## config.mk

```make
export PLATFORM = ihp-sg13g2
export DESIGN_NAME = rom_loader
export DESIGN_NICKNAME = d
export VERILOG_FILES = /design/src/rtl/rom_loader.sv
export SDC_FILE = /design/constraint.sdc
export NUM_CORES = 1
export LEC_CHECK = 0
export ABC_CLOCK_PERIOD_IN_PS = 1080
export BUFFER_PORTS_ARGS = -buffer_cell sg13g2_buf_2
export CORE_ASPECT_RATIO = 1.25
export CORE_MARGIN = 20
export CORE_UTILIZATION = 45
export DETAILED_ROUTE_END_ITERATION = 10
export PLACE_DENSITY_LB_ADDON = 0.25
export SLEW_MARGIN = 30
export SYNTH_ARGS = -nofsm -noshare
export SYNTH_HDL_FRONTEND = slang
export SYNTH_SLANG_ARGS = --single-unit
export TNS_END_PERCENT = 5
```

## constraint.sdc

```tcl
create_clock -name Clk -period 1.08 [get_ports Clk]
set_clock_uncertainty 0.2 [all_clocks]
set_input_delay 0.054 -clock Clk [delete_from_list [all_inputs] [get_ports Clk]]
set_output_delay 0.054 -clock Clk [all_outputs]
set_load 0.005 [all_outputs]
```

## src/rtl/rom_loader.sv

```systemverilog
// Loads 32 bytes from a valid/ready stream into a 32x8 store, or clears all 32 locations.
// Optional running checksum of loaded bytes is built when ROM_LOADER_CHECKSUM_EN is defined.
module rom_loader #(
   parameter int unsigned HOLD_CYCLES = 2
) (
   input  logic       Clk,
   input  logic       Reset,
   input  logic       Start,
   input  logic       ClearAll,
   input  logic [7:0] Din,
   input  logic       DinValid,
   output logic       DinReady,
   output logic       Load,
   output logic       Clear,
   output logic [4:0] A,
   output logic [7:0] D,
   output logic       Busy,
   output logic       Done,
   output logic [5:0] Count,
   output logic [7:0] Checksum
);

   localparam logic [3:0] HoldLast = 4'(HOLD_CYCLES - 1);
   localparam logic [4:0] AddrLast = 5'd31;

   typedef enum logic [2:0] {
      StIdle,
      StWaitData,
      StWrite,
      StClr,
      StDone
   } state_e;

   state_e     state_q, state_d;
   logic [4:0] addr_q, addr_d;
   logic [5:0] cnt_q, cnt_d;
   logic [7:0] data_q, data_d;
   logic [3:0] hold_q, hold_d;

   always_ff @(posedge Clk or posedge Reset) begin
      if (Reset) begin
         state_q <= StIdle;
         addr_q  <= '0;
         cnt_q   <= '0;
         data_q  <= '0;
         hold_q  <= '0;
      end else begin
         state_q <= state_d;
         addr_q  <= addr_d;
         cnt_q   <= cnt_d;
         data_q  <= data_d;
         hold_q  <= hold_d;
      end
   end

   always_comb begin
      state_d = state_q;
      addr_d  = addr_q;
      cnt_d   = cnt_q;
      data_d  = data_q;
      hold_d  = hold_q;
      unique case (state_q)
         StIdle: begin
            // ClearAll takes priority over a simultaneous Start
            if (ClearAll) begin
               addr_d  = '0;
               cnt_d   = '0;
               hold_d  = '0;
               state_d = StClr;
            end else if (Start) begin
               addr_d  = '0;
               cnt_d   = '0;
               state_d = StWaitData;
            end
         end
         StWaitData: begin
            if (DinValid) begin
               data_d  = Din;
               hold_d  = '0;
               state_d = StWrite;
            end
         end
         StWrite: begin
            if (hold_q == HoldLast) begin
               hold_d = '0;
               cnt_d  = cnt_q + 6'd1;
               if (addr_q == AddrLast) begin
                  state_d = StDone;
               end else begin
                  addr_d  = addr_q + 5'd1;
                  state_d = StWaitData;
               end
            end else begin
               hold_d = hold_q + 4'd1;
            end
         end
         StClr: begin
            if (hold_q == HoldLast) begin
               hold_d = '0;
               cnt_d  = cnt_q + 6'd1;
               if (addr_q == AddrLast) begin
                  state_d = StDone;
               end else begin
                  addr_d = addr_q + 5'd1;
               end
            end else begin
               hold_d = hold_q + 4'd1;
            end
         end
         StDone: begin
            state_d = StIdle;
         end
         default: begin
            state_d = StIdle;
         end
      endcase
   end

   // Outputs decode straight from state so reset clears them without waiting for a clock
   assign DinReady = (state_q == StWaitData);
   assign Load     = (state_q == StWrite);
   assign Clear    = (state_q == StClr);
   assign Busy     = (state_q != StIdle);
   assign Done     = (state_q == StDone);
   assign A        = addr_q;
   assign D        = data_q;
   assign Count    = cnt_q;

`ifdef ROM_LOADER_CHECKSUM_EN
   logic [7:0] csum_q, csum_d;

   always_ff @(posedge Clk or posedge Reset) begin
      if (Reset) begin
         csum_q <= '0;
      end else begin
         csum_q <= csum_d;
      end
   end

   always_comb begin
      csum_d = csum_q;
      if ((state_q == StIdle) && Start && !ClearAll) begin
         csum_d = '0;
      end else if ((state_q == StWaitData) && DinValid) begin
         csum_d = csum_q + Din;
      end
   end

   assign Checksum = csum_q;
`else
   assign Checksum = '0;
`endif

endmodule

```

**Word level (Yosys, flattened, before mapping)**

Cells that the tools add are included.

- Output and inout port bits: 32
- Word-level logic and storage cells: 53
- Input bits: 13
- Flip-flop bits (word level): 26

- Equality and inequality tests: 14
- Multiplexer cells: 21
- Reduce and logical (&&, ||, !) cells: 10
- Add/subtract/negate cells: 3

Operators by type and width:

| kind | number |
|---|---|
| two-way mux 3 bit | 7 |
| two-way mux 5 bit | 4 |
| two-way mux 6 bit | 3 |
| two-way mux 4 bit | 3 |
| one-hot mux 3 bit (4 select lines) | 1 |
| one-hot mux 4 bit (3 select lines) | 1 |
| one-hot mux 6 bit (2 select lines) | 1 |
| one-hot mux 5 bit (2 select lines) | 1 |
| != test 2 x 1 -> 1 bit, second input constant | 4 |
| adder 6 x 1 -> 6 bit, second input constant | 1 |
| == test 3 x 2 -> 1 bit, second input constant | 2 |
| != test 2 bit, second input constant | 3 |
| AND reduction 3 bit | 2 |
| nonzero test 3 bit | 2 |
| adder 5 x 1 -> 5 bit, second input constant | 1 |
| == test 5 bit, second input constant | 1 |
| AND reduction 5 bit | 1 |
| adder 4 x 1 -> 4 bit, second input constant | 1 |
| == test 4 x 1 -> 1 bit, second input constant | 1 |
| AND reduction 4 bit | 1 |
| == test 3 x 1 -> 1 bit, second input constant | 1 |
| == test 3 bit, second input constant | 1 |
| logical NOT 3 bit | 1 |
| != test 3 bit, second input constant | 1 |
| other kinds (3) | 3 |

**Longest topological paths before layout**

Gate-level depths: netlist of the first run.

- Depth after elaboration: 4
- Mapped depth: 6
- Depth with buffers taken out: 5

**Worst setup path before layout of the first run**

No wires, ideal clock.

- Kind: register to register
- Start point: register state_q[1]
- End point: register addr_q[2] (netlist: A[2])
- Data required time: 0.758 ns
- Buffers on the path: 1
- Stages on the path, launching flop included: 6
- Period minus slack after synthesis: 1.131 ns
- Arrival: 0.810 ns
- Setup slack: -0.051 ns
- Cells stage by stage: dfrbpq_1 buf_8 nor2b_2 and4_2 a21oi_1 mux2_1

- Cells in the longest elaborated chain, start to end: 4
- Elaborated cells on any way between the ends: 10
- Those cells by class: eq/ne: 5; mux: 1; reduce/logical: 4

RTL lines:

| what | RTL line | text |
|---|---|---|
| start: declaration | 34 | `state_e state_q, state_d;` |
| start signal: assignment | 42 | `state_q <= StIdle;` |
| start signal: assignment | 48 | `state_q <= state_d;` |
| == test 3 x 2 -> 1 bit | 62 | `unique case (state_q)` |
| OR reduction 2 bit (no source line) | n/a |  |
| != test 2 bit (no source line), or another cell as far along | n/a |  |
| AND reduction 4 bit (no source line) | n/a |  |
| end signal: assignment | 49 | `addr_q <= addr_d;` |
| end: declaration | 35 | `logic [4:0] addr_q, addr_d;` |

Parallel ways exist; a longest one is shown, timed or not.
A chain may end at the register's enable or synchronous reset.

**Final worst setup path of the first run**

- Start point: register state_q[1]
- End point: register cnt_q[5] (netlist: Count[5])

- Cells in the longest elaborated chain, start to end: 4
- Elaborated cells on any way between the ends: 9
- Those cells by class: eq/ne: 4; mux: 1; reduce/logical: 4

RTL lines:

| what | RTL line | text |
|---|---|---|
| == test 3 x 2 -> 1 bit | 62 |  |
| OR reduction 2 bit (no source line) | n/a |  |
| != test 2 x 1 -> 1 bit (no source line) / nonzero test 2 bit (equally long branches) | n/a |  |
| AND reduction 3 bit (no source line) | n/a |  |
| end signal: assignment | 50 | `cnt_q <= cnt_d;` |
| end: declaration | 36 | `logic [5:0] cnt_q, cnt_d;` |

Parallel ways exist; a longest one is shown, timed or not.

==> reports/metrics.cfg, run 1 <==
[grt]
grt_max_degree=9
grt_pass1_wl_um=8880
grt_pass1_vias=1336
antenna_found_initial=0
overflow=0
grt_use_total_pct=6.24

[layout]
synthToLayoutAreaGrowth_pct=37.3
fin_cells=240
fin_util_pct=65.2
nets=252
fillCellCount=276
final_area_mm2=0.00343
drive_above_1_share_pct=28.7
insertedDiodeCount=0

[placement]
gp_congestion=0.504
dp_cells=217
port_buffers=36
placed_area_mm2=0.00310
place_ws_ns=-0.0605
dp_hpwl_um=4360

[synth]
synthFlopType=dfrbpq_1
ys_top_cells_by_area=dfrbpq_1 51%, mux2_1 9.4%, o21ai_1 5.1%, a21oi_1 4.4%, nand3_1 3.6%
ys_top_cells_by_count=26 x dfrbpq_1, 14 x o21ai_1, 13 x mux2_1
ys_seq_area_share_pct=51.0
synth.distinct_cells=29
yosys_register_bits=26
yosys_warnings=1
synthesis.area_mm2=0.00250
yosys.area.top_type=dfrbpq_1
syn-instance-count=145
synth_top_area_share_pct=51.0
yosysMostFrequentCell=dfrbpq_1
syn_area_per_cell_um2=17.2

[floorplanning]
rows=21
ioPinCount=45
die_x_um=107
start_util_pct=47.5
die_y_um=123
core-area_mm2=0.00526
taps=0
die_area_mm2=0.0131

[detailed_routing]
first_iter_violations=105
drc=0
vias=1336
vias_per_cell=5.57
drt_wl_total_um=5690
ant_nets=0
drt-pass1-iter-count=4
routedWlPerCell_um=23.7

[sta]
fin_tns_setup_ns=-0.775
max_freq_mhz=853
min_period_ns=1.17
max-slew-margin-rel_pct=90.9
fin_crit_sh_pct=109
setup_violations=18
drv_fanout=0
worst_pin_slew_ns=0.229
fin_ws_ns=-0.0923
hold_violations=0
report.final.slew_viol_count=0
timing.hold.ws_ns=0.00899
grt_setup_unrepaired=true

[worst_setup_path]
r2r_slack_ns=-0.09
r2r-start=state_q[1]$_DFFE_PP0P_
cp.arrival_ns=1.06
setup.worst_path.class=reg2reg
end_kind=flip-flop
crit_fanout=5
critPathLaunchType=flip-flop
cp.required_ns=0.97
crit_start=state_q[1]$_DFFE_PP0P_

[clock_network]
cts_tree=built
root_buffer=buf_4
cts_sinks=26
htree_levels=2
clk_latency_ns=0.20
cts-buffers-inserted=5
cts_buffer_depth=2
clk_pin_slew_ns=0.05

[min_path]
hold_class=in2reg
min_from=DinValid

[outcome]
status=complete, but fails checks
violations=negative setup slack

[power_and_ir_drop]
power-per-cell-area_mw_per_mm2=1150
peakVddDrop_v=0.00824
power_mw=3.95
leakage_nw=135

[job]
cap_violations=0

## routing by layer
| metal | vias to the layer above | wire, um | global-route usage, % |
|---|---|---|---|
| Metal1 | 710 | - | - |
| Metal2 | 595 | 3210 | 16.4 |
| Metal3 | 27 | 2380 | 9.28 |
| Metal4 | 4 | 74 | 0 |
| Metal5 | - | 16 | 0 |
## state kept, by name, indices dropped and copies added (netlist names)
| name | flops |
|---|---|
| Count | 6 |
| hold_q | 4 |
| state_q | 3 |
| A | 5 |
| D | 8 |
## layout make-up
cell class / count / area, um2 / area share, %
flip-flops and latches: 26 / 1280 / 37.4
clock buffers: 6 / 79.8 / 2.33
multi-input cells: 98 / 1080 / 31.5
repair buffers: 92 / 873 / 25.4
inverters: 8 / 47.2 / 1.38
clock inverters: 2 / 10.9 / 0.317
tie cells: 8 / 58.1 / 1.69
## what timing repair did
action,CTS,global route
setup endpoints to repair,26,26
hold endpoints to repair,12,0
pin swaps,1,11
resized for setup,3,8
hold buffers,10,0
setup buffers,0,5
cloned,0,0
## path summary, 6_finish.rpt
kind                                           to  cells after the start
min                        state_q[0]$_DFFE_PP0P_                      5
max                          Count[5]$_DFFE_PP0P_                      6
min in group asynchronous  state_q[1]$_DFFE_PP0P_                      3
min reg2reg                      D[5]$_DFFE_PP0P_                      1
max reg2reg                  Count[5]$_DFFE_PP0P_                      6
max in group asynchronous        D[3]$_DFFE_PP0P_                      4
## placed cells by master, fill, tap and decap left out
cell	n
a22oi_1	1
a21o_1	3
nand2b_2	1
buf_2	41
nand4_1	3
dfrbpq_1	22
and3_1	2
nand2_2	2
nor2b_1	1
or2_1	2
nor2_2	3
nor3_2	2
buf_1	39
nand3_1	10
dfrbpq_2	4
mux2_1	13
o21ai_1	14
and4_1	2
nand3b_1	1
and2_1	3
nor2b_2	2
inv_1	8
nand2b_1	1
a21oi_1	10
and4_2	1
buf_4	6
inv_2	2
dlygate4sd3_1	10
nor2_1	8
tielo	8
a21o_2	1
nor3_1	3
a21oi_2	2
buf_8	2
nand2_1	7
## worst max-delay path, stage by stage (launching register included)
cell and delay (ns):
dfrbpq_2 0.20, buf_8 0.08, nor3_2 0.17, buf_1 0.12, nand2_2 0.08, and3_1 0.10
mux2_1 0.12
## kinds of logic after synthesis
group,share of synthesized area (%)
simple gates,20.6
compound gates,11.9
flops,51.0
buf+inv,6.75
mux,9.44
other cells,0.290
## report_power, final
part	total (mW)	switching, mW	internal [mW]
sequential	1.99	0.145	1.84
combinational	1.56	0.732	0.827
clock	0.403	0.216	0.187
Power figures use the tool's default switching activity.
==> run 2, diff against run 1 <==
--- a/config.mk
+++ b/config.mk
@@ -8,8 +8,7 @@
 export ABC_CLOCK_PERIOD_IN_PS = 1080
 export BUFFER_PORTS_ARGS = -buffer_cell sg13g2_buf_2
 export CORE_ASPECT_RATIO = 1.25
-export CORE_MARGIN = 20
-export CORE_UTILIZATION = 45
+export CORE_UTILIZATION = 39
 export DETAILED_ROUTE_END_ITERATION = 10
 export PLACE_DENSITY_LB_ADDON = 0.25
 export SLEW_MARGIN = 30
==> reports/metrics.cfg, run 2 (synthesis gave the netlist of run 1 again) <==
[layout]
insertedDiodeCount=0
layout_common_cells=45 x buf_2, 42 x buf_1, 22 x dfrbpq_1
synthToLayoutAreaGrowth_pct=38.1
fin_util_pct=55.9
fillCellCount=353
largest_reg_flops=8
drive_above_1_share_pct=29.4
multi_input_area_mm2=0.00108
nets=257
register_area_mm2=0.00128
final_common_cell=buf_2

[sta]
grt_setup_unrepaired=true
max-slew-margin-rel_pct=91.4
worst_pin_slew_ns=0.216
fin_crit_sh_pct=105
fin_ws_ns=-0.0522
min_period_ns=1.13
hold_violations=0
drv_fanout=0
fin_tns_setup_ns=-0.380
report.final.slew_viol_count=0
setup_violations=15
max_freq_mhz=883

[worst_setup_path]
cp.arrival_ns=1.02
critPathLaunchType=flip-flop
setup.worst_path.class=reg2reg
end_kind=flip-flop
cp.required_ns=0.97
crit_fanout=5

[outcome]
status=complete, but fails checks
violations=negative setup slack

[detailed_routing]
first_iter_violations=82
drt_wl_total_um=5690
vias=1345
drt-pass1-iter-count=4
drc=0
routedWlPerCell_um=23.2
ant_nets=0
vias_per_cell=5.49

[clock_network]
cts_buffer_depth=2
htree_levels=2
cts-buffers-inserted=5
root_buffer=buf_4
cts_sinks=26
clk_latency_ns=0.20
cts_tree=built
clk_pin_slew_ns=0.05

[floorplanning]
start_util_pct=40.5
core-area_mm2=0.00618
ioPinCount=45
die_area_mm2=0.0133
rows=23
die_y_um=124
taps=0
die_x_um=107

[grt]
grt_pass1_wl_um=8790
grt_use_total_pct=6.13
grt_max_degree=9
grt_pass1_vias=1408
overflow=0
antenna_found_initial=0

[placement]
port_buffers=36
gp_congestion=0.467
dp_hpwl_um=4380

[power_and_ir_drop]
switching_share_pct=27.7
pwr-share-clk_pct=10.4
peakVddDrop_v=0.00989
leakage_nw=190
power-per-cell-area_mw_per_mm2=1140
combinationalPowerShare_pct=38.9
power_mw=3.93
seqPwrFrac_pct=50.6
p_int_mw=2.84
p_switching_mw=1.09

[min_path]
hold_class=in2async

[job]
cap_violations=0

==> run 2: cell types whose count changed in the layout (fill, tap and decap cells not counted) <==
cell,change
buf_1,+3
buf_2,+4
dlygate4sd3_1,-2
nand2_1,+2
nand2_2,-2
nor2_1,-1
nor2_2,+1
==> run 2: stage by stage <==
stage,hold slack [ns],instance area [um2],instances,worst slack (ns)
4_1_cts,0.00130,3410,244,-0.0508
5_1_grt,0.0247,3450,245,-0.142
3_3_place_gp,0.0481,3100,220,-0.0395
3_5_place_dp,0.0473,3100,220,-0.0605
2_1_floorplan,-0.0168,2550,152,-0.0163
6_report,0.0116,3450,245,-0.0522
==> run 2: power by group through the flow <==
| stage | clock network [mW] | registers [mW] | logic (mW) |
|---|---|---|---|
| floorplan | 0 | 2.04 | 0.763 |
| global placement | 0 | 1.99 | 1.41 |
| detailed placement | 0 | 2.00 | 1.44 |
| CTS | 0.423 | 1.98 | 1.53 |
| global route | 0.459 | 2.02 | 1.71 |
| finish | 0.410 | 1.99 | 1.53 |
==> run 2: layout make-up <==
cell class | count | share of cell area (%)
Sequential cell | 26 | 37.1
Multi-Input combinational cell | 98 | 31.2
Tie cell | 8 | 1.68
Timing Repair Buffer | 97 | 26.0
Inverter | 8 | 1.37
Clock inverter | 2 | 0.315
Clock buffer | 6 | 2.31
==> run 2: critical path: stages (launching register included) <==
cell,delay (ns)
dfrbpq_2,0.22
buf_1,0.08
nand3b_1,0.12
nor3_1,0.15
and3_1,0.16
mux2_1,0.09
==> run 2: final timing paths <==
check	to	start	depth (start not counted)	slack (ns)
max in group asynchronous	A[3]$_DFFE_PP0P_	Reset	3	0.39
max reg2reg	Count[5]$_DFFE_PP0P_	state_q[2]$_DFFE_PP0P_	5	-0.05
max	Count[5]$_DFFE_PP0P_	state_q[2]$_DFFE_PP0P_	5	-0.05
min reg2reg	Count[3]$_DFFE_PP0P_	Count[3]$_DFFE_PP0P_	2	0.12
min	D[3]$_DFFE_PP0P_	Reset	2	0.01
min in group Clk	state_q[0]$_DFFE_PP0P_	DinValid	5	0.01
==> run 2: repair_timing <==
| item | in CTS | in global routing |
|---|---|---|
| endpoints found under the setup margin | 26 | 30 |
| pin swaps | 9 | 9 |
| gates resized for setup | 8 | 7 |
| hold endpoints to repair | 8 | 0 |
| setup buffers | 8 | 1 |
| hold buffers | 8 | 0 |
==> run 2: routing by layer <==
layer,global-route usage [%],up-vias,wire (um)
Metal5,0,-,0
Metal4,0,0,112
Metal3,9.03,26,2280
Metal2,16.2,608,3300
Metal1,-,711,-
==> run 3, diff against run 2 <==
--- a/config.mk
+++ b/config.mk
@@ -5,10 +5,9 @@
 export SDC_FILE = /design/constraint.sdc
 export NUM_CORES = 1
 export LEC_CHECK = 0
-export ABC_CLOCK_PERIOD_IN_PS = 1080
+export ABC_CLOCK_PERIOD_IN_PS = 1300
 export BUFFER_PORTS_ARGS = -buffer_cell sg13g2_buf_2
-export CORE_ASPECT_RATIO = 1.25
-export CORE_UTILIZATION = 39
+export CORE_UTILIZATION = 52
 export DETAILED_ROUTE_END_ITERATION = 10
 export PLACE_DENSITY_LB_ADDON = 0.25
 export SLEW_MARGIN = 30
==> constraint.sdc (replaced) <==
create_clock -name Clk -period 1.3 [get_ports Clk]
set_clock_uncertainty 0.2 [all_clocks]
set_input_delay 0.065 -clock Clk [delete_from_list [all_inputs] [get_ports Clk]]
set_output_delay 0.065 -clock Clk [all_outputs]
set_load 0.005 [all_outputs]
==> reports/metrics.cfg, run 3 (synthesis gave the netlist of run 1 again) <==
[min_path]
hold_class=in2async

[floorplanning]
taps=0
rows=17
ioPinCount=45
core-area_mm2=0.00441
die_y_um=104
die_area_mm2=0.0109
die_x_um=104
start_util_pct=56.6

[layout]
drive_above_1_share_pct=26.7
nets=219
synthToLayoutAreaGrowth_pct=23.3
fin_util_pct=69.8
layout_common_cells=44 x buf_2, 25 x dfrbpq_1, 14 x o21ai_1
insertedDiodeCount=0
largest_reg_flops=8
final_common_cell=buf_2
fin_cells=206

[detailed_routing]
vias=1270
wl_metal3_um=2230
wl_metal2_um=2860
routedWlPerCell_um=25.7
drt_wl_total_um=5280
ant_nets=0
drt-pass1-iter-count=4
drc=0
first_iter_violations=62
vias_per_cell=6.17
dr_wl_metal4_um=195

[sta]
fin_ws_ns=0.0545
max_freq_mhz=803
worst_pin_slew_ns=0.230
drv_fanout=0
min_period_ns=1.25
fin_crit_sh_pct=95.8
fin_tns_setup_ns=0
setup_violations=0
grt_setup_unrepaired=true
report.final.slew_viol_count=0
max-slew-margin-rel_pct=90.8
hold_violations=0

[worst_setup_path]
crit_fanout=8
r2r_slack_ns=0.05
r2r-start=state_q[2]$_DFFE_PP0P_
crit_cells=4
max_stage_delay_ns=0.31
worstReg2RegEnd=Count[1]$_DFFE_PP0P_
cp_slowest_cell=dfrbpq_1
critPathLaunchType=flip-flop
critPathBufInv=0
crit_end=Count[1]$_DFFE_PP0P_
worstRegToRegCells=4
setup.worst_path.class=reg2reg
cp_top_family=simple AND/OR/NAND/NOR gates
cp.required_ns=1.19
crit_start=state_q[2]$_DFFE_PP0P_
crit_chain=nand2b_2, a21o_1, and4_1, mux2_1
end_kind=flip-flop
cp.arrival_ns=1.13

[job]
cap_violations=0

[placement]
port_buffers=36
dp_cells=188
gp_congestion=0.515
place_ws_ns=0.0552
dp_hpwl_um=3930

[clock_network]
root_buffer=buf_2
htree_levels=2
cts_tree=built
cts_buffer_depth=2
clk_pin_slew_ns=0.09
cts_sinks=26
clk_latency_ns=0.21
cts-buffers-inserted=5

[power_and_ir_drop]
switching_share_pct=28.6
pwr-share-clk_pct=8.5
seqPwrFrac_pct=56.1
power-per-cell-area_mw_per_mm2=973
p_int_mw=2.14
combinationalPowerShare_pct=35.4
p_switching_mw=0.858
leakage_nw=102
peakVddDrop_v=0.00959

[grt]
grt_max_degree=9
grt_pass1_vias=1277
antenna_found_initial=0
grt_pass1_wl_um=8450
overflow=0
grt_use_total_pct=7.01

[outcome]
status=finished clean

## run 3: cell types whose count changed in the layout (fill, tap and decap cells not counted), sizes merged
| cell | delta |
|---|---|
| dlygate4sd3 | +2 |
| buf | -41 |
## run 3: power groups by stage
stage | clock [mW] | sequential [mW] | combinational (mW)
floorplan | 0 | 1.69 | 0.634
global placement | 0 | 1.68 | 0.997
detailed placement | 0 | 1.70 | 1.02
CTS | 0.255 | 1.68 | 1.05
global route | 0.283 | 1.71 | 1.17
finish | 0.253 | 1.68 | 1.06
## run 3: layout make-up
| class | instances | area (um2) |
|---|---|---|
| clock buffers | 5 | 45.4 |
| clock inverters | 2 | 10.9 |
| fillers | 217 | 1330 |
| inverters | 8 | 45.4 |
| flip-flops and latches | 26 | 1280 |
| tie cells | 8 | 58.1 |
| repair buffers | 59 | 590 |
| multi-input cells | 98 | 1060 |
## run 3: worst min-delay path by stage
stage / slack (ns) / startpoint / cells past startpoint / to
4_1_cts: 0.008 / Reset / 2 / A[0]$_DFFE_PP0P_
5_1_grt: 0.01 / DinValid / 5 / state_q[0]$_DFFE_PP0P_
3_3_place_gp: 0.06 / Din[1] / 2 / D[1]$_DFFE_PP0P_
2_1_floorplan: -0.006 / Din[0] / 1 / D[0]$_DFFE_PP0P_
3_5_place_dp: 0.06 / Din[3] / 2 / D[3]$_DFFE_PP0P_
6_report: 0.01 / Reset / 2 / A[0]$_DFFE_PP0P_
## run 3: per-stage QoR
step / power, mW / hold slack, ns / cell area [um2]
6_report: 3.00 / 0.0120 / 3080
5_1_grt: 3.17 / 0.0128 / 3080
4_1_cts: 2.98 / 0.00783 / 3060
3_5_place_dp: 2.72 / 0.0581 / 2840
3_3_place_gp: 2.68 / 0.0553 / 2840
2_1_floorplan: 2.32 / -0.00581 / 2550
## run 3: timing repair
action,4_1_cts,5_1_grt
setup endpoints to repair,0,8
setup buffers,0,1
endpoints found under the hold margin,10,0
gates resized for setup,0,3
hold buffers,10,0
## run 3: worst register-to-register path, stage delays in order (launching register included)
cell	delay, ns
dfrbpq_1	0.31
nand2b_2	0.15
a21o_1	0.18
and4_1	0.20
mux2_1	0.09
## run 3: layer usage
layer   global-route usage (%)  vias up  part of all wire [%]
Metal2                    19.0      607                    54
Metal5                       0        -                     0
Metal3                    10.2       33                    42
Metal4                       0        0                   3.7
Metal1                       -      630                     -
